[config.mk]
export PLATFORM = ihp-sg13g2
export DESIGN_NAME = traffic_light_monitor
export DESIGN_NICKNAME = d
export VERILOG_FILES = /design/src/rtl/traffic_light_pkg.sv /design/src/rtl/tl_dwell_timer.sv /design/src/rtl/traffic_light_monitor.sv
export SDC_FILE = /design/constraint.sdc
export NUM_CORES = 1
export LEC_CHECK = 0
export ABC_AREA = 0
export BUFFER_PORTS_ARGS = -buffer_cell sg13g2_buf_2
export CAP_MARGIN = 10
export CORE_MARGIN = 25
export CORE_UTILIZATION = 55
export DETAILED_ROUTE_END_ITERATION = 6
export HOLD_SLACK_MARGIN = 0.1
export PLACE_DENSITY = 0.94
export SLEW_MARGIN = 20
export SYNTH_ARGS = -nofsm -noshare
export SYNTH_HDL_FRONTEND = slang
export SYNTH_SLANG_ARGS = --single-unit
[constraint.sdc]
create_clock -name clk -period 2.3 [get_ports clk]
set_input_delay 0.575 -clock clk [delete_from_list [all_inputs] [get_ports clk]]
set_output_delay 0.575 -clock clk [all_outputs]
set_load 0.03 [all_outputs]
[src/rtl/traffic_light_pkg.sv]
// traffic_light_pkg: light codes, phase encoding and monitor state shared by the traffic light blocks
package traffic_light_pkg;
   localparam logic [2:0] LIGHT_RED    = 3'b100;
   localparam logic [2:0] LIGHT_YELLOW = 3'b010;
   localparam logic [2:0] LIGHT_GREEN  = 3'b001;
   localparam logic [1:0] PH_NONE   = 2'd0;
   localparam logic [1:0] PH_RED    = 2'd1;
   localparam logic [1:0] PH_GREEN  = 2'd2;
   localparam logic [1:0] PH_YELLOW = 2'd3;
   // State values equal the phase encoding so the phase output is the state register itself
   typedef enum logic [1:0] {
      ST_INIT   = PH_NONE,
      ST_RED    = PH_RED,
      ST_GREEN  = PH_GREEN,
      ST_YELLOW = PH_YELLOW
   } tlm_state_e;
   function automatic tlm_state_e decode_light(input logic [2:0] l);
      return l == LIGHT_RED ? ST_RED : l == LIGHT_GREEN ? ST_GREEN : l == LIGHT_YELLOW ? ST_YELLOW : ST_INIT;
   endfunction
   function automatic tlm_state_e successor(input tlm_state_e s);
      return s == ST_RED ? ST_GREEN : s == ST_GREEN ? ST_YELLOW : s == ST_YELLOW ? ST_RED : ST_INIT;
   endfunction
endpackage

[src/rtl/tl_dwell_timer.sv]
// tl_dwell_timer: saturating phase dwell counter; MIN/MAX dwell compare only when TLM_DWELL_CHECK_EN is defined
module tl_dwell_timer
   import traffic_light_pkg::*;
#(
   parameter int CNT_W     = 16,
   parameter int MIN_DWELL = 1,
   parameter int MAX_DWELL = 1000
) (
   input  logic             clk,
   input  logic             reset,
   input  logic             zero,
   input  logic             load,
   input  logic             leave,
   output logic [CNT_W-1:0] dwell,
   output logic             viol
);
   logic [CNT_W-1:0] dwell_n;
   always_comb dwell_n = zero ? '0 : load ? CNT_W'(1) : &dwell ? dwell : dwell + 1'b1;
   always_ff @(posedge clk) dwell <= !reset ? '0 : dwell_n;
`ifdef TLM_DWELL_CHECK_EN
   // A MAX hit is flagged only on the cycle the count first reaches it, so saturation at MAX fires once
   always_comb viol = (leave && dwell < CNT_W'(MIN_DWELL)) ||
                      (!zero && dwell_n == CNT_W'(MAX_DWELL) && (load || dwell != CNT_W'(MAX_DWELL)));
`else
   logic unused_cfg;
   assign unused_cfg = leave ^ (MIN_DWELL > MAX_DWELL);
   assign viol = 1'b0;
`endif
endmodule

[src/rtl/traffic_light_monitor.sv]
// traffic_light_monitor: checks the one-hot light bus for illegal codes, phase order and dwell.
// Dwell limit checking is built only when TLM_DWELL_CHECK_EN is defined.
module traffic_light_monitor
   import traffic_light_pkg::*;
#(
   parameter int CNT_W     = 16,
   parameter int CYC_W     = 8,
   parameter int MIN_DWELL = 1,
   parameter int MAX_DWELL = 1000
) (
   input  logic             clk,
   input  logic             reset,
   input  logic [2:0]       light,
   input  logic             clr_fault,
   output logic [1:0]       phase,
   output logic             phase_valid,
   output logic [CNT_W-1:0] dwell,
   output logic [CYC_W-1:0] cycles,
   output logic             code_err,
   output logic             seq_err,
   output logic             dwell_err,
   output logic             fault
);
   tlm_state_e state, state_n;
   logic same, leave, code_n, seq_n, wrap_n, viol;
   always_comb begin
      state_n = decode_light(light);
      code_n  = state_n == ST_INIT;
      same    = !code_n && state_n == state;
      leave   = !code_n && !same && state != ST_INIT;
      seq_n   = leave && state_n != successor(state);
      wrap_n  = state == ST_YELLOW && state_n == ST_RED;
   end
   tl_dwell_timer #(.CNT_W(CNT_W), .MIN_DWELL(MIN_DWELL), .MAX_DWELL(MAX_DWELL)) u_timer (
      .clk  (clk),
      .reset(reset),
      .zero (code_n),
      .load (!code_n && !same),
      .leave(leave),
      .dwell(dwell),
      .viol (viol)
   );
   always_ff @(posedge clk) begin
      if (!reset) begin
         state       <= ST_INIT;
         phase_valid <= 1'b0;
         cycles      <= '0;
         code_err    <= 1'b0;
         seq_err     <= 1'b0;
         dwell_err   <= 1'b0;
         fault       <= 1'b0;
      end else begin
         state       <= state_n;
         phase_valid <= !code_n;
         cycles      <= cycles + CYC_W'(wrap_n);
         code_err    <= code_n;
         seq_err     <= seq_n;
         dwell_err   <= viol;
         fault       <= (fault && !clr_fault) || code_n || seq_n || viol;
      end
   end
   assign phase = state;
endmodule

==> results.txt, run 1 <==
The flow ran to the end, and the final reports show no timing, DRC or antenna violations. The maximum number of pins on one net before global-route repair came out at 9. After detailed placement, the design holds a cell count of 230. The compound-cell area share of the yosys netlist is 4.92%.

For this run, the number of Yosys warnings is 1. For this floorplan the total number of well-tap instances is 0. The via-per-instance ratio came out at 5.41. In the post-synthesis netlist, the biggest area contributors are dfrbpq_1 (51%), nor2_1 (7.3%), xor2_1 (4.0%).

Among all stages on the critical path, the largest delay is contributed by nand3_1. The leftover overflow at the end of global routing is 0. The most numerous cell on the critical path is buf_1. In the synthesized netlist the dominant register cell turns out to be dfrbpq_1. Relative to the synthesized area, the layout overhead comes to 20.3%. The register cell area after layout came out at 1470 um^2.

After synthesis, the mean cell area works out to 17.0 um^2. The mux cell area share after synthesis is 1.26%. The final max-slew violation count is 0. The accumulated negative setup slack came out at 0 ps. The area of the mapped netlist came out at 2870 um^2. Of all cell types, the one taking the most synthesized area is dfrbpq_1. The total routing resource utilization after global routing came out at 5.07%. Once the floorplan was initialized, standard cells occupied 59.1% of the core. The cell depth of the worst min-delay path came out at 2. The critical path buffer and inverter count is 3.

Measured against its own limit, the worst slew margin works out to 88.1%. The cts-stage hold buffer count is 0. The startpoint identified for the worst hold timing path is u_timer.dwell[6]. The proportion of layout cells with a drive suffix above 1 is 19.1%. The number of I/O port buffers came out at 35. The area share of and/or/nand/nor cells after synthesis is 29.0%. The critical path is of the input pin to register type. The count of distinct cell types in the synthesized netlist came out at 28.

The floorplan step defined a die boundary enclosing 15000 um^2. The proportion of netlist area held by the largest area contributor came out at 51.1%. The clock passes through at most 2 buffers. The number of clock sinks came out at 30.

The gate count of the mapped netlist came out at 169. The number of ports placed on the die boundary came out at 37. The tool flagged a number of max-cap violations equal to 0. The length of the first detailed-routing pass in iterations is 4. The commonest cells after synthesis are dfrbpq_1 (30), nor2_1 (29), nor3_1 (12), and2_1 (10), a21oi_1 (9). The post-detailed-route DRC marker count is 0. For this block, the initial DRC count from the detailed router was 95. The completed layout was analyzed and its total power is 0.00104 W. Clock latency on the worst-skew pair, taken at its later pin, is 220 ps.

The maximum fanout along the worst path came out at 8. The worst path uses 74.2% of the clock period. The endpoint identified for the worst register-to-register timing path is u_timer.dwell[8]. The max-fanout violation count was 0. The number of vias after detailed routing came out at 1305. The critical path required time came out at 2380 ps. The static leakage is 103 nW. The final layout contains 247 nets. The data arrival at the endpoint of the critical path is 1790 ps. By area, the combinational part of the netlist is dominated by simple AND/OR/NAND/NOR gates. The number of hold-slack violations in the final timing report is 0.

The clock transition at the registers of the reported paths is 40 ps. The slew at the pin with the worst max-slew slack came out at 298 ps. Across all hold checks on the routed design, the worst slack comes to 311 ps. The pre-CTS setup slack is 403 ps. The area of combinational cells with multiple inputs came out at 1230 um^2. The family with the most delay on the worst path is simple AND/OR/NAND/NOR gates. From left edge to right edge, the die measures 122 um. The average wire length per cell after detail routing came out at 20.7 um. The final critical-path setup slack came out at 593 ps. The share of the yosys chip area belonging to registers came out at 51.1%. The worst hold path belongs to the class register to register. Among all cell types in the netlist, the one instantiated most often is dfrbpq_1. The worst setup path is captured at a register.

The final setup violation count came out at 0. The number of gates resized after CTS came out at 0. The maximum vdd drop is 0.00207 V. In this run the number of cells on the critical path is 8. The root buffer cell chosen for the clock tree is buf_4. The origin of the critical flop-to-flop path is phase[0]. TritonCTS built the clock tree. The number of cells on the worst reg-to-reg path is 5. The half-perimeter wire length of the detailed placement result is 4.02 mm. The first global-routing pass estimated 8.01 mm of wire. The peak clock frequency supported by timing came out at 586 MHz. The number of diodes added for antenna fixing came out at 0.

The xor and xnor fraction of the mapped netlist area came out at 7.58%. Traced cell by cell, the critical path runs through buf_2 -> buf_1 -> xnor2_1 -> nor2_1 -> o21ai_1 -> nand3_1 -> buf_1 -> nor3_1. Setup repair after global routing left no endpoint under its margin.

In this run the vertical extent of the chip is 122 um. Routability-driven placement finished with a final weighted congestion of 0.463. The H-tree was split into 3 levels. The count of antenna-violating nets left after detailed routing is 0. The clock buffer count from CTS is 9. The cell row count came out at 18. The synthesized design contains 30 register bits. STA classifies the critical path startpoint as an input pin. The core region area is 4870 um^2. The largest single stage delay on the critical path is 300 ps. The destination of the worst hold path is u_timer.dwell[6]. The number of global-route vias before repair came out at 1343.

The filler cells instantiated in the layout total 241. Excluding fillers, the count of instances in the completed layout stands at 241. The sum of routed wire length over all layers is 4.98 mm.

The largest clock skew in the final design came out at 2.52 ps. The setup slack on the worst flop-to-flop path is 960 ps. The initial antenna violation count came to 0. For this design the ratio of total power to cell area is 300 nW/um^2.

The routed design could run at a clock period as short as 1710 ps. The post-CTS repair timing setup buffer count came out at 0.
-- state kept, by name, indices dropped and copies added, names as in the netlist --
| signal | flops |
|---|---|
| phase_valid | 1 |
| phase | 2 |
| seq_err | 1 |
| u_timer.dwell | 16 |
| code_err | 1 |
| cycles | 8 |
| fault | 1 |
-- through the flow --
| stage | util (%) | cell area, um^2 |
|---|---|---|
| global route | 71.1 | 3460 |
| detailed placement | 68.2 | 3320 |
| CTS | 71.1 | 3460 |
| floorplan | - | 3080 |
| global placement | 68.2 | 3320 |
| finish | 71.1 | 3460 |
-- where the power goes --
group | switching, W | internal, W
clock network | 0.000118 | 0.000145
logic | 0.0000350 | 0.0000195
registers | 0.00000446 | 0.000714
total | 0.000158 | 0.000879
-- cell type report --
class                      instances  share of cell area, %
sequential                        30                   42.5
multi-input combinational        122                   35.6
clock buffer                       9                   3.78
clock inverter                     2                  0.315
timing repair buffer              40                   10.2
inverter                           7                   1.10
tie                               31                   6.51
-- worst min-delay path, delay by kind of cell, from the launching register on --
| kind | cells | cell delay, ps |
|---|---|---|
| flops | 1 | 190 |
| compound gates | 1 | 50 |
| simple gates | 1 | 40 |
-- layout by cell type, fill, tap and decap left out --
cell,Yosys,layout
buf_2,0,35
dfrbpq_1,30,30
tiehi,1,30
nor2_1,29,29
nor3_1,12,12
and2_1,10,10
inv_1,7,9
a21oi_1,9,9
buf_4,2,9
xor2_1,8,8
xnor2_1,7,7
nand3_1,7,7
nand4_1,5,5
and3_1,5,5
nand2_1,5,5
buf_1,3,5
nand2b_1,4,4
o21ai_1,4,4
and4_1,4,4
nand3b_1,3,3
nor2b_1,3,3
mux2_1,2,2
or3_2,1,1
nor4_1,1,1
nor4_2,1,1
a22oi_1,1,1
a21o_1,1,1
tielo,1,1
-- cells by family (layout without fill, tap and decap cells) --
group                     Yosys count  after routing
and+or+nand+nor                    90             90
buffers and inverters              15             58
other                               2             31
xor gates and xnor gates           15             15
DFF                                30             30
AOI/OAI and AO/OA                  15             15
muxes                               2              2
-- how the worst max path moves through the flow --
stage,from,to,slack (ps)
CTS,light[0],u_timer.dwell[8],630
global placement,light[0],u_timer.dwell[8],490
finish,light[1],u_timer.dwell[8],590
detailed placement,light[0],u_timer.dwell[8],400
floorplan,light[1],cycles[6],840
global route,light[0],u_timer.dwell[8],510
-- layer usage --
metal	vias up	GRT usage, %	wire length [um]
Metal2	575	13.7	2790
Metal4	0	0	67
Metal1	705	-	-
Metal3	25	7.34	2120
Metal5	-	0	0
Power figures use the tool's default switching activity.
==> run 2, diff against run 1 <==
--- a/config.mk
+++ b/config.mk
@@ -9,10 +9,10 @@
 export BUFFER_PORTS_ARGS = -buffer_cell sg13g2_buf_2
 export CAP_MARGIN = 10
 export CORE_MARGIN = 25
-export CORE_UTILIZATION = 55
+export CORE_UTILIZATION = 49
 export DETAILED_ROUTE_END_ITERATION = 6
 export HOLD_SLACK_MARGIN = 0.1
-export PLACE_DENSITY = 0.94
+export PLACE_DENSITY = 0.89
 export SLEW_MARGIN = 20
 export SYNTH_ARGS = -nofsm -noshare
 export SYNTH_HDL_FRONTEND = slang
==> constraint.sdc (replaced) <==
create_clock -name clk -period 1.5 [get_ports clk]
set_input_delay 0.375 -clock clk [delete_from_list [all_inputs] [get_ports clk]]
set_output_delay 0.375 -clock clk [all_outputs]
set_load 0.03 [all_outputs]
==> run 2 against run 1 <==
Against the previous run: total power increased by 54%; routed wire length increased by 5.0%; worst setup slack got worse by 320 ps.
==> results.txt, run 2 (same netlist as run 1, synthesis figures left out) <==
The run finished with clean final reports. The proportion of layout cells with a drive suffix above 1 was 19.8% (+0.67 points). The number of diodes added for antenna fixing is 0 (unchanged). The total power draw is 0.00160 W (+54%). Setup repair after global routing left no endpoint under its margin. The detailed router used layers up to and including Metal4. The net count of the finished layout was 249 (+0.81%). The cell row count is 19 (+1). The static leakage came out at 132 nW (+28%). The flip-flop count of the largest register after layout is 16 (unchanged). The critical path is of the input pin to register type. The slew at the pin with the worst max-slew slack came out at 219 ps (-78.5 ps). The Metal2 wire length is 2.90 mm (+3.8%).

The number of vias after detailed routing came out at 1311 (+0.46%). The critical path required time came out at 1600 ps (-780 ps). The max-fanout violation count is 0 (unchanged). The worst relative slew slack is 91.3% (+3.1 points).

The clock transition at the registers of the reported paths is 40 ps (about the same). Relative to the synthesized area, the layout overhead comes to 22.0%. The peak clock frequency supported by timing came out at 814 MHz. The largest clock skew in the final design is 3.89 ps (+1.37 ps). The cell sitting at the root of the clock tree is a buf_4. Leaving out fill and tap cells, the most frequent cells in the layout are buf_2 (35), dfrbpq_1 (30), tiehi (30), nor2_1 (29), nor3_1 (12). The peak per-stage delay on the critical path came out at 210 ps (-90 ps). The core region area came out at 5450 um^2 (+12%).

The detailed-routed wire length on Metal4 came to 120 um (+79%). The count of antenna-violating nets left after detailed routing came out at 0 (unchanged). For the finished layout, the period the worst path requires is 1230 ps. The wire length of the first global-routing pass is 8.02 mm (about the same). The summed area of non-filler cells in the final layout was 3510 um^2 (+1.4%). The path type of the worst min-delay path is register to register. The tap cell instance count came out at 0 (unchanged). The number of I/O port buffers came out at 35 (unchanged). The post-detailed-route DRC marker count was 0 (unchanged). The length of the first detailed-routing pass in iterations is 4 (unchanged).

The number of ports placed on the die boundary is 37 (unchanged). The worst setup path is captured at a register. The period utilization is 81.9%.

The total routing resource utilization after global routing came out at 4.70% (-0.37 points). The Metal3 routed wirelength came out at 2.22 mm (+4.3%). The number of hold-slack violations in the final timing report came out at 0 (unchanged). The via-per-instance ratio is 5.40 (-0.37%). The accumulated negative setup slack came out at 0 ps (unchanged).

The TritonCTS clock tree is done. The number of clock sinks came to 30 (unchanged). The clock buffer count from CTS came out at 9 (unchanged).

The horizontal die dimension is 127 um (+3.5%). The final setup violation count is 0 (unchanged). The average wire length per cell after detail routing was 21.5 um (+4.2%).

The leftover overflow at the end of global routing is 0 (unchanged). The cell area power density is 457 nW/um^2 (+52%). The max-capacitance violation count was 0 (unchanged). The maximum number of pins on one net before global-route repair came to 9 (unchanged). The deepest clock path buffer count came out at 2 (unchanged). The half-perimeter wire length of the detailed placement result came out at 4.20 mm (+4.5%). The signal on the critical path passes through buf_2 -> buf_1 -> nand3b_1 -> nor4_1 -> nand4_1 -> xor2_1 -> nor2_1. Counting flops per register, the top entry is u_timer.dwell. The worst setup path is launched from an input pin.

The detailed router's first-iteration violation count came out at 46 (-52%). The number of global-route vias before repair came to 1300 (-3.2%). The y dimension of the die was 127 um (+3.5%). The maximum vdd drop is 0.00659 V (+220%). The sum of routed wire length over all layers is 5.24 mm (+5.0%). The post-CTS repair timing setup buffer count came out at 0 (unchanged).

The library cell used most frequently in the layout, excluding fill and tap cells, is buf_2. The final non-filler cell total is 243 (+0.83%). The floorplan die area came out at 16000 um^2 (+7.2%). The final max-slew violation count is 0 (unchanged). The cts-stage hold buffer count is 0 (unchanged).

The number of gates resized after CTS is 0 (unchanged). The total cell area at the placement stage is 3360 um^2 (+1.4%). The data arrival at the endpoint of the critical path is 1330 ps (-460 ps). The later-pin clock latency in the skew report came to 220 ps (about the same). The total of fill cells in the finished design came out at 305 (+27%). The maximum fanout along the worst path is 6 (-2).

The placer congestion estimate is 0.484 (+4.4%). The maximum level of the CTS H-tree is 3 (unchanged). The number of instances in the placed design is 232 (+0.87%). The initial antenna violation count was 0 (unchanged). The initial cell density of the core is 52.8% (-6.3 points). The slowest stage of the critical path belongs to the cell nor4_1.
[run 2: cell type report]
cell class	count	area [um^2]	share of cell area, %
Clock buffer	9	131	3.73
Clock inverter	2	10.9	0.311
Inverter	7	38.1	1.09
Multi-Input combinational cell	122	1230	35.1
Sequential cell	30	1470	41.9
Tie cell	31	225	6.42
Timing Repair Buffer	42	401	11.4
[run 2: routing by layer]
layer	track usage [%]	vias to the layer above
Metal3	7.03	28
Metal5	0	-
Metal2	12.3	573
Metal4	0.0875	0
Metal1	-	710
[run 2: path summary, 6_finish.rpt]
kind | start | end | slack (ps) | depth (start not counted)
setup / recovery | light[0] | cycles[6] | 270 | 7
hold / removal | u_timer.dwell[14] | u_timer.dwell[14] | 300 | 2
setup reg to reg | phase[0] | cycles[6] | 280 | 5
hold reg to reg | u_timer.dwell[14] | u_timer.dwell[14] | 300 | 2
[run 2: per-stage QoR]
stage / utilization [%] / setup slack [ps] / hold WS (ps)
3_5_place_dp: 61.8 / 60.8 / 300
3_3_place_gp: 61.8 / 123 / 290
4_1_cts: 64.4 / 292 / 306
2_1_floorplan: - / 243 / 369
6_report: 64.4 / 271 / 302
5_1_grt: 64.4 / 158 / 297
[run 2: worst max-delay path, delay by kind of cell]
family,cells,cell delay (ps)
buf+inv,2,200
simple gates,4,630
xor+xnor,1,130
[run 2: where the power goes]
part | internal [W] | total (W) | switching [W]
Combinational | 0.0000358 | 0.0000913 | 0.0000555
Sequential | 0.00109 | 0.00110 | 0.00000634
Clock | 0.000223 | 0.000409 | 0.000186
==> run 3, diff against run 2 <==
--- a/config.mk
+++ b/config.mk
@@ -9,10 +9,10 @@
 export BUFFER_PORTS_ARGS = -buffer_cell sg13g2_buf_2
 export CAP_MARGIN = 10
 export CORE_MARGIN = 25
-export CORE_UTILIZATION = 49
+export CORE_UTILIZATION = 54
 export DETAILED_ROUTE_END_ITERATION = 6
 export HOLD_SLACK_MARGIN = 0.1
-export PLACE_DENSITY = 0.89
+export PLACE_DENSITY = 0.92
 export SLEW_MARGIN = 20
 export SYNTH_ARGS = -nofsm -noshare
 export SYNTH_HDL_FRONTEND = slang
==> constraint.sdc (replaced) <==
create_clock -name clk -period 1.23 [get_ports clk]
set_input_delay 0.3075 -clock clk [delete_from_list [all_inputs] [get_ports clk]]
set_output_delay 0.3075 -clock clk [all_outputs]
set_load 0.03 [all_outputs]
==> run 3 against run 2 <==
Against the previous run: sequential cell count stayed put; critical path type is now register to register; largest power group unchanged; sequential share of layout area is 1.4 points lower; sequential power increased by 22%; clock power increased by 21%; critical endpoint is now u_timer.dwell[6]; cell count increased by 6.6%; clock skew about the same.
==> results.txt, run 3 (same netlist as run 1, synthesis figures left out) <==
The share of the core filled with cells in the final layout came to 73.5% (+9.1 points). The area of combinational cells with multiple inputs came out at 1250 um^2 (+1.5%). The max-capacitance violation count came to 0 (unchanged). Tracing the worst setup path back leads to its startpoint at u_timer.dwell[0]. The peak per-stage delay on the critical path is 240 ps (+30 ps). The post-detailed-route DRC marker count is 0 (unchanged). The initial cell density of the core came to 58.3% (+5.5 points). The min-delay analysis places its worst path in the category input pin to register. The number of global-route vias before repair came to 1359 (+4.5%). The wire length of the first global-routing pass is 8.34 mm (+4.0%). The maximum fanout along the worst path came out at 6 (unchanged). The final max-slew violation count came to 0 (unchanged).

STA classifies the critical path startpoint as a register. The y dimension of the die came to 123 um (-2.9%). The length of the first detailed-routing pass in iterations was 4 (unchanged).

The startpoint identified for the worst register-to-register timing path is u_timer.dwell[0]. The maximum level of the CTS H-tree is 3 (unchanged). The destination of the worst hold path is fault. The pre-CTS setup slack is -104 ps (-165 ps). The cell row count was 18 (-1). The total of fill cells in the finished design came out at 233 (-24%). The commonest non-fill, non-tap cell in the layout is buf_2. The time the worst path needs with I/O delays and setup is 1120 ps.

The total routing resource utilization after global routing came out at 4.87% (+0.17 points). The static leakage came out at 98.4 nW (-26%). The data arrival at the endpoint of the critical path came out at 1190 ps (-140 ps). The number of cells on the worst reg-to-reg path is 5 (unchanged). The peak clock frequency supported by timing came out at 891 MHz. The flip-flop count of the largest register after layout is 16 (unchanged). In the finished design, the share of the clock period the worst path needs comes to 91.3%. The number of ports placed on the die boundary came out at 37 (unchanged). The count of antenna-violating nets left after detailed routing is 0 (unchanged).

The cell depth of the worst min-delay path came out at 2 (unchanged). The placer congestion estimate is 0.462 (-4.6%). The number of I/O port buffers is 35 (unchanged). The proportion of layout cells with a drive suffix above 1 is 20.1% (+0.32 points).

The final critical-path setup slack was 108 ps (-163 ps). The number of diodes added for antenna fixing is 0 (unchanged). The final setup violation count is 0 (unchanged). The critical path required time is 1300 ps (-300 ps). The leftover overflow at the end of global routing came out at 0 (unchanged). The horizontal die dimension is 123 um (-2.9%). The initial antenna violation count was 0 (unchanged). The number of hold-slack violations in the final timing report came to 0 (unchanged). The number of vias after detailed routing is 1306 (-0.38%). The library cells used most frequently in the layout, excluding fill and tap cells, are buf_2 (36), dfrbpq_1 (30), tiehi (30), nor2_1 (28), buf_1 (20). The clock buffer count from CTS is 9 (unchanged). In this run the most critical hold path is launched from reset. Setup repair after global routing left no endpoint under its margin. The number of clock sinks came out at 30 (unchanged).

The register cell area after layout came to 1470 um^2 (unchanged). The half-perimeter wire length of the detailed placement result is 4.17 mm (-0.70%). The largest register by flop count is u_timer.dwell. The master of the slowest instance on the critical path is and4_1. The setup path with the least slack is of type register to register. The tap cell instance count came out at 0 (unchanged). The setup slack on the worst flop-to-flop path is 110 ps (-170 ps). The detailed router's first-iteration violation count came out at 61 (+33%). On the critical path the largest part of the delay comes from simple AND/OR/NAND/NOR gates. The critical path buffer and inverter count came out at 0 (-2). The sum of routed wire length over all layers is 5.04 mm (-3.8%). The worst setup path is captured at a register. The flow ran to the end, and the final reports show no timing, DRC or antenna violations. The later-pin clock latency in the skew report came out at 210 ps (about the same). The growth of design area from synthesis to finish is 26.1%.

TritonCTS built the clock tree. Walking the worst path, the cells encountered are and4_1 -> and4_1 -> and2_1 -> nor3_1 -> nor3_1. The maximum vdd drop is 0.00312 V (-53%).

The via-per-instance ratio came to 5.04 (-6.5%). The largest clock skew in the final design came out at 4.15 ps (+0.258 ps). The net count of the finished layout is 265 (+6.4%). The tree is rooted in a buf_4. The deepest clock path buffer count came to 2 (unchanged). The average wire length per cell after detail routing came to 19.5 um (-9.7%). The maximum number of pins on one net before global-route repair came out at 9 (unchanged).

The floorplan die area is 15100 um^2 (-5.7%). The core region area is 4930 um^2 (-9.5%). The clock transition at the registers of the reported paths came out at 40 ps (about the same). The cell area power density is 538 nW/um^2 (+18%).

The max-fanout violation count is 0 (unchanged). The slew at the pin with the worst max-slew slack was 227 ps (+8.02 ps). The worst relative slew slack came out at 90.9% (-0.32 points). The endpoint identified for the worst register-to-register timing path is u_timer.dwell[6].
## run 3: cell count changes in the layout (fill, tap and decap cells not counted), sizes merged
cell / change
buf: +16
## run 3: power breakdown
| group | internal (W) | switching (W) |
|---|---|---|
| logic | 0.0000461 | 0.0000683 |
| registers | 0.00134 | 0.00000800 |
| clock network | 0.000272 | 0.000221 |
| total | 0.00165 | 0.000298 |
## run 3: timing repair
action,CTS,global route
setup endpoints to repair,0,5
hold buffers,0,0
resized for setup,0,3
setup buffers,0,1
## run 3: routing by layer
layer	part of all wire, %	up-vias	global-route usage [%]	wire (um)
Metal5	0	-	0	0
Metal4	2.3	0	0	118
Metal3	42	24	7.21	2120
Metal2	56	540	12.9	2800
Metal1	-	742	-	-
## run 3: metrics by stage
stage          hold WS (ps)  area (um^2)  instances  total power (W)  TNS [ps]
3_3_place_gp            294         3450        247          0.00147     -12.9
6_report                260         3620        259          0.00195         0
4_1_cts                 256         3590        258          0.00196         0
3_5_place_dp            301         3450        247          0.00147      -342
5_1_grt                 253         3620        259          0.00202         0
2_1_floorplan           369         3080        198          0.00144         0
## run 3: how the worst max path moves through the flow
stage / end / cells past startpoint
after floorplan: cycles[6] / 6
after global placement: cycles[6] / 6
after detailed placement: cycles[6] / 6
after CTS: cycles[6] / 5
after global routing: u_timer.dwell[14] / 5
final: u_timer.dwell[6] / 5
## run 3: worst register-to-register path: cells and delay by family, from the launching register on
| family | cells | stage delay [ps] |
|---|---|---|
| AND/OR/NAND/NOR | 5 | 750 |
| flip-flops | 1 | 230 |
## run 3: cell type report
| type | instances | area share (%) |
|---|---|---|
| tie cells | 31 | 6.21 |
| clock buffers | 9 | 3.61 |
| clock inverters | 2 | 0.300 |
| flip-flops and latches | 30 | 40.6 |
| repair buffers | 58 | 13.8 |
| multi-input cells | 122 | 34.5 |
| inverters | 7 | 1.05 |
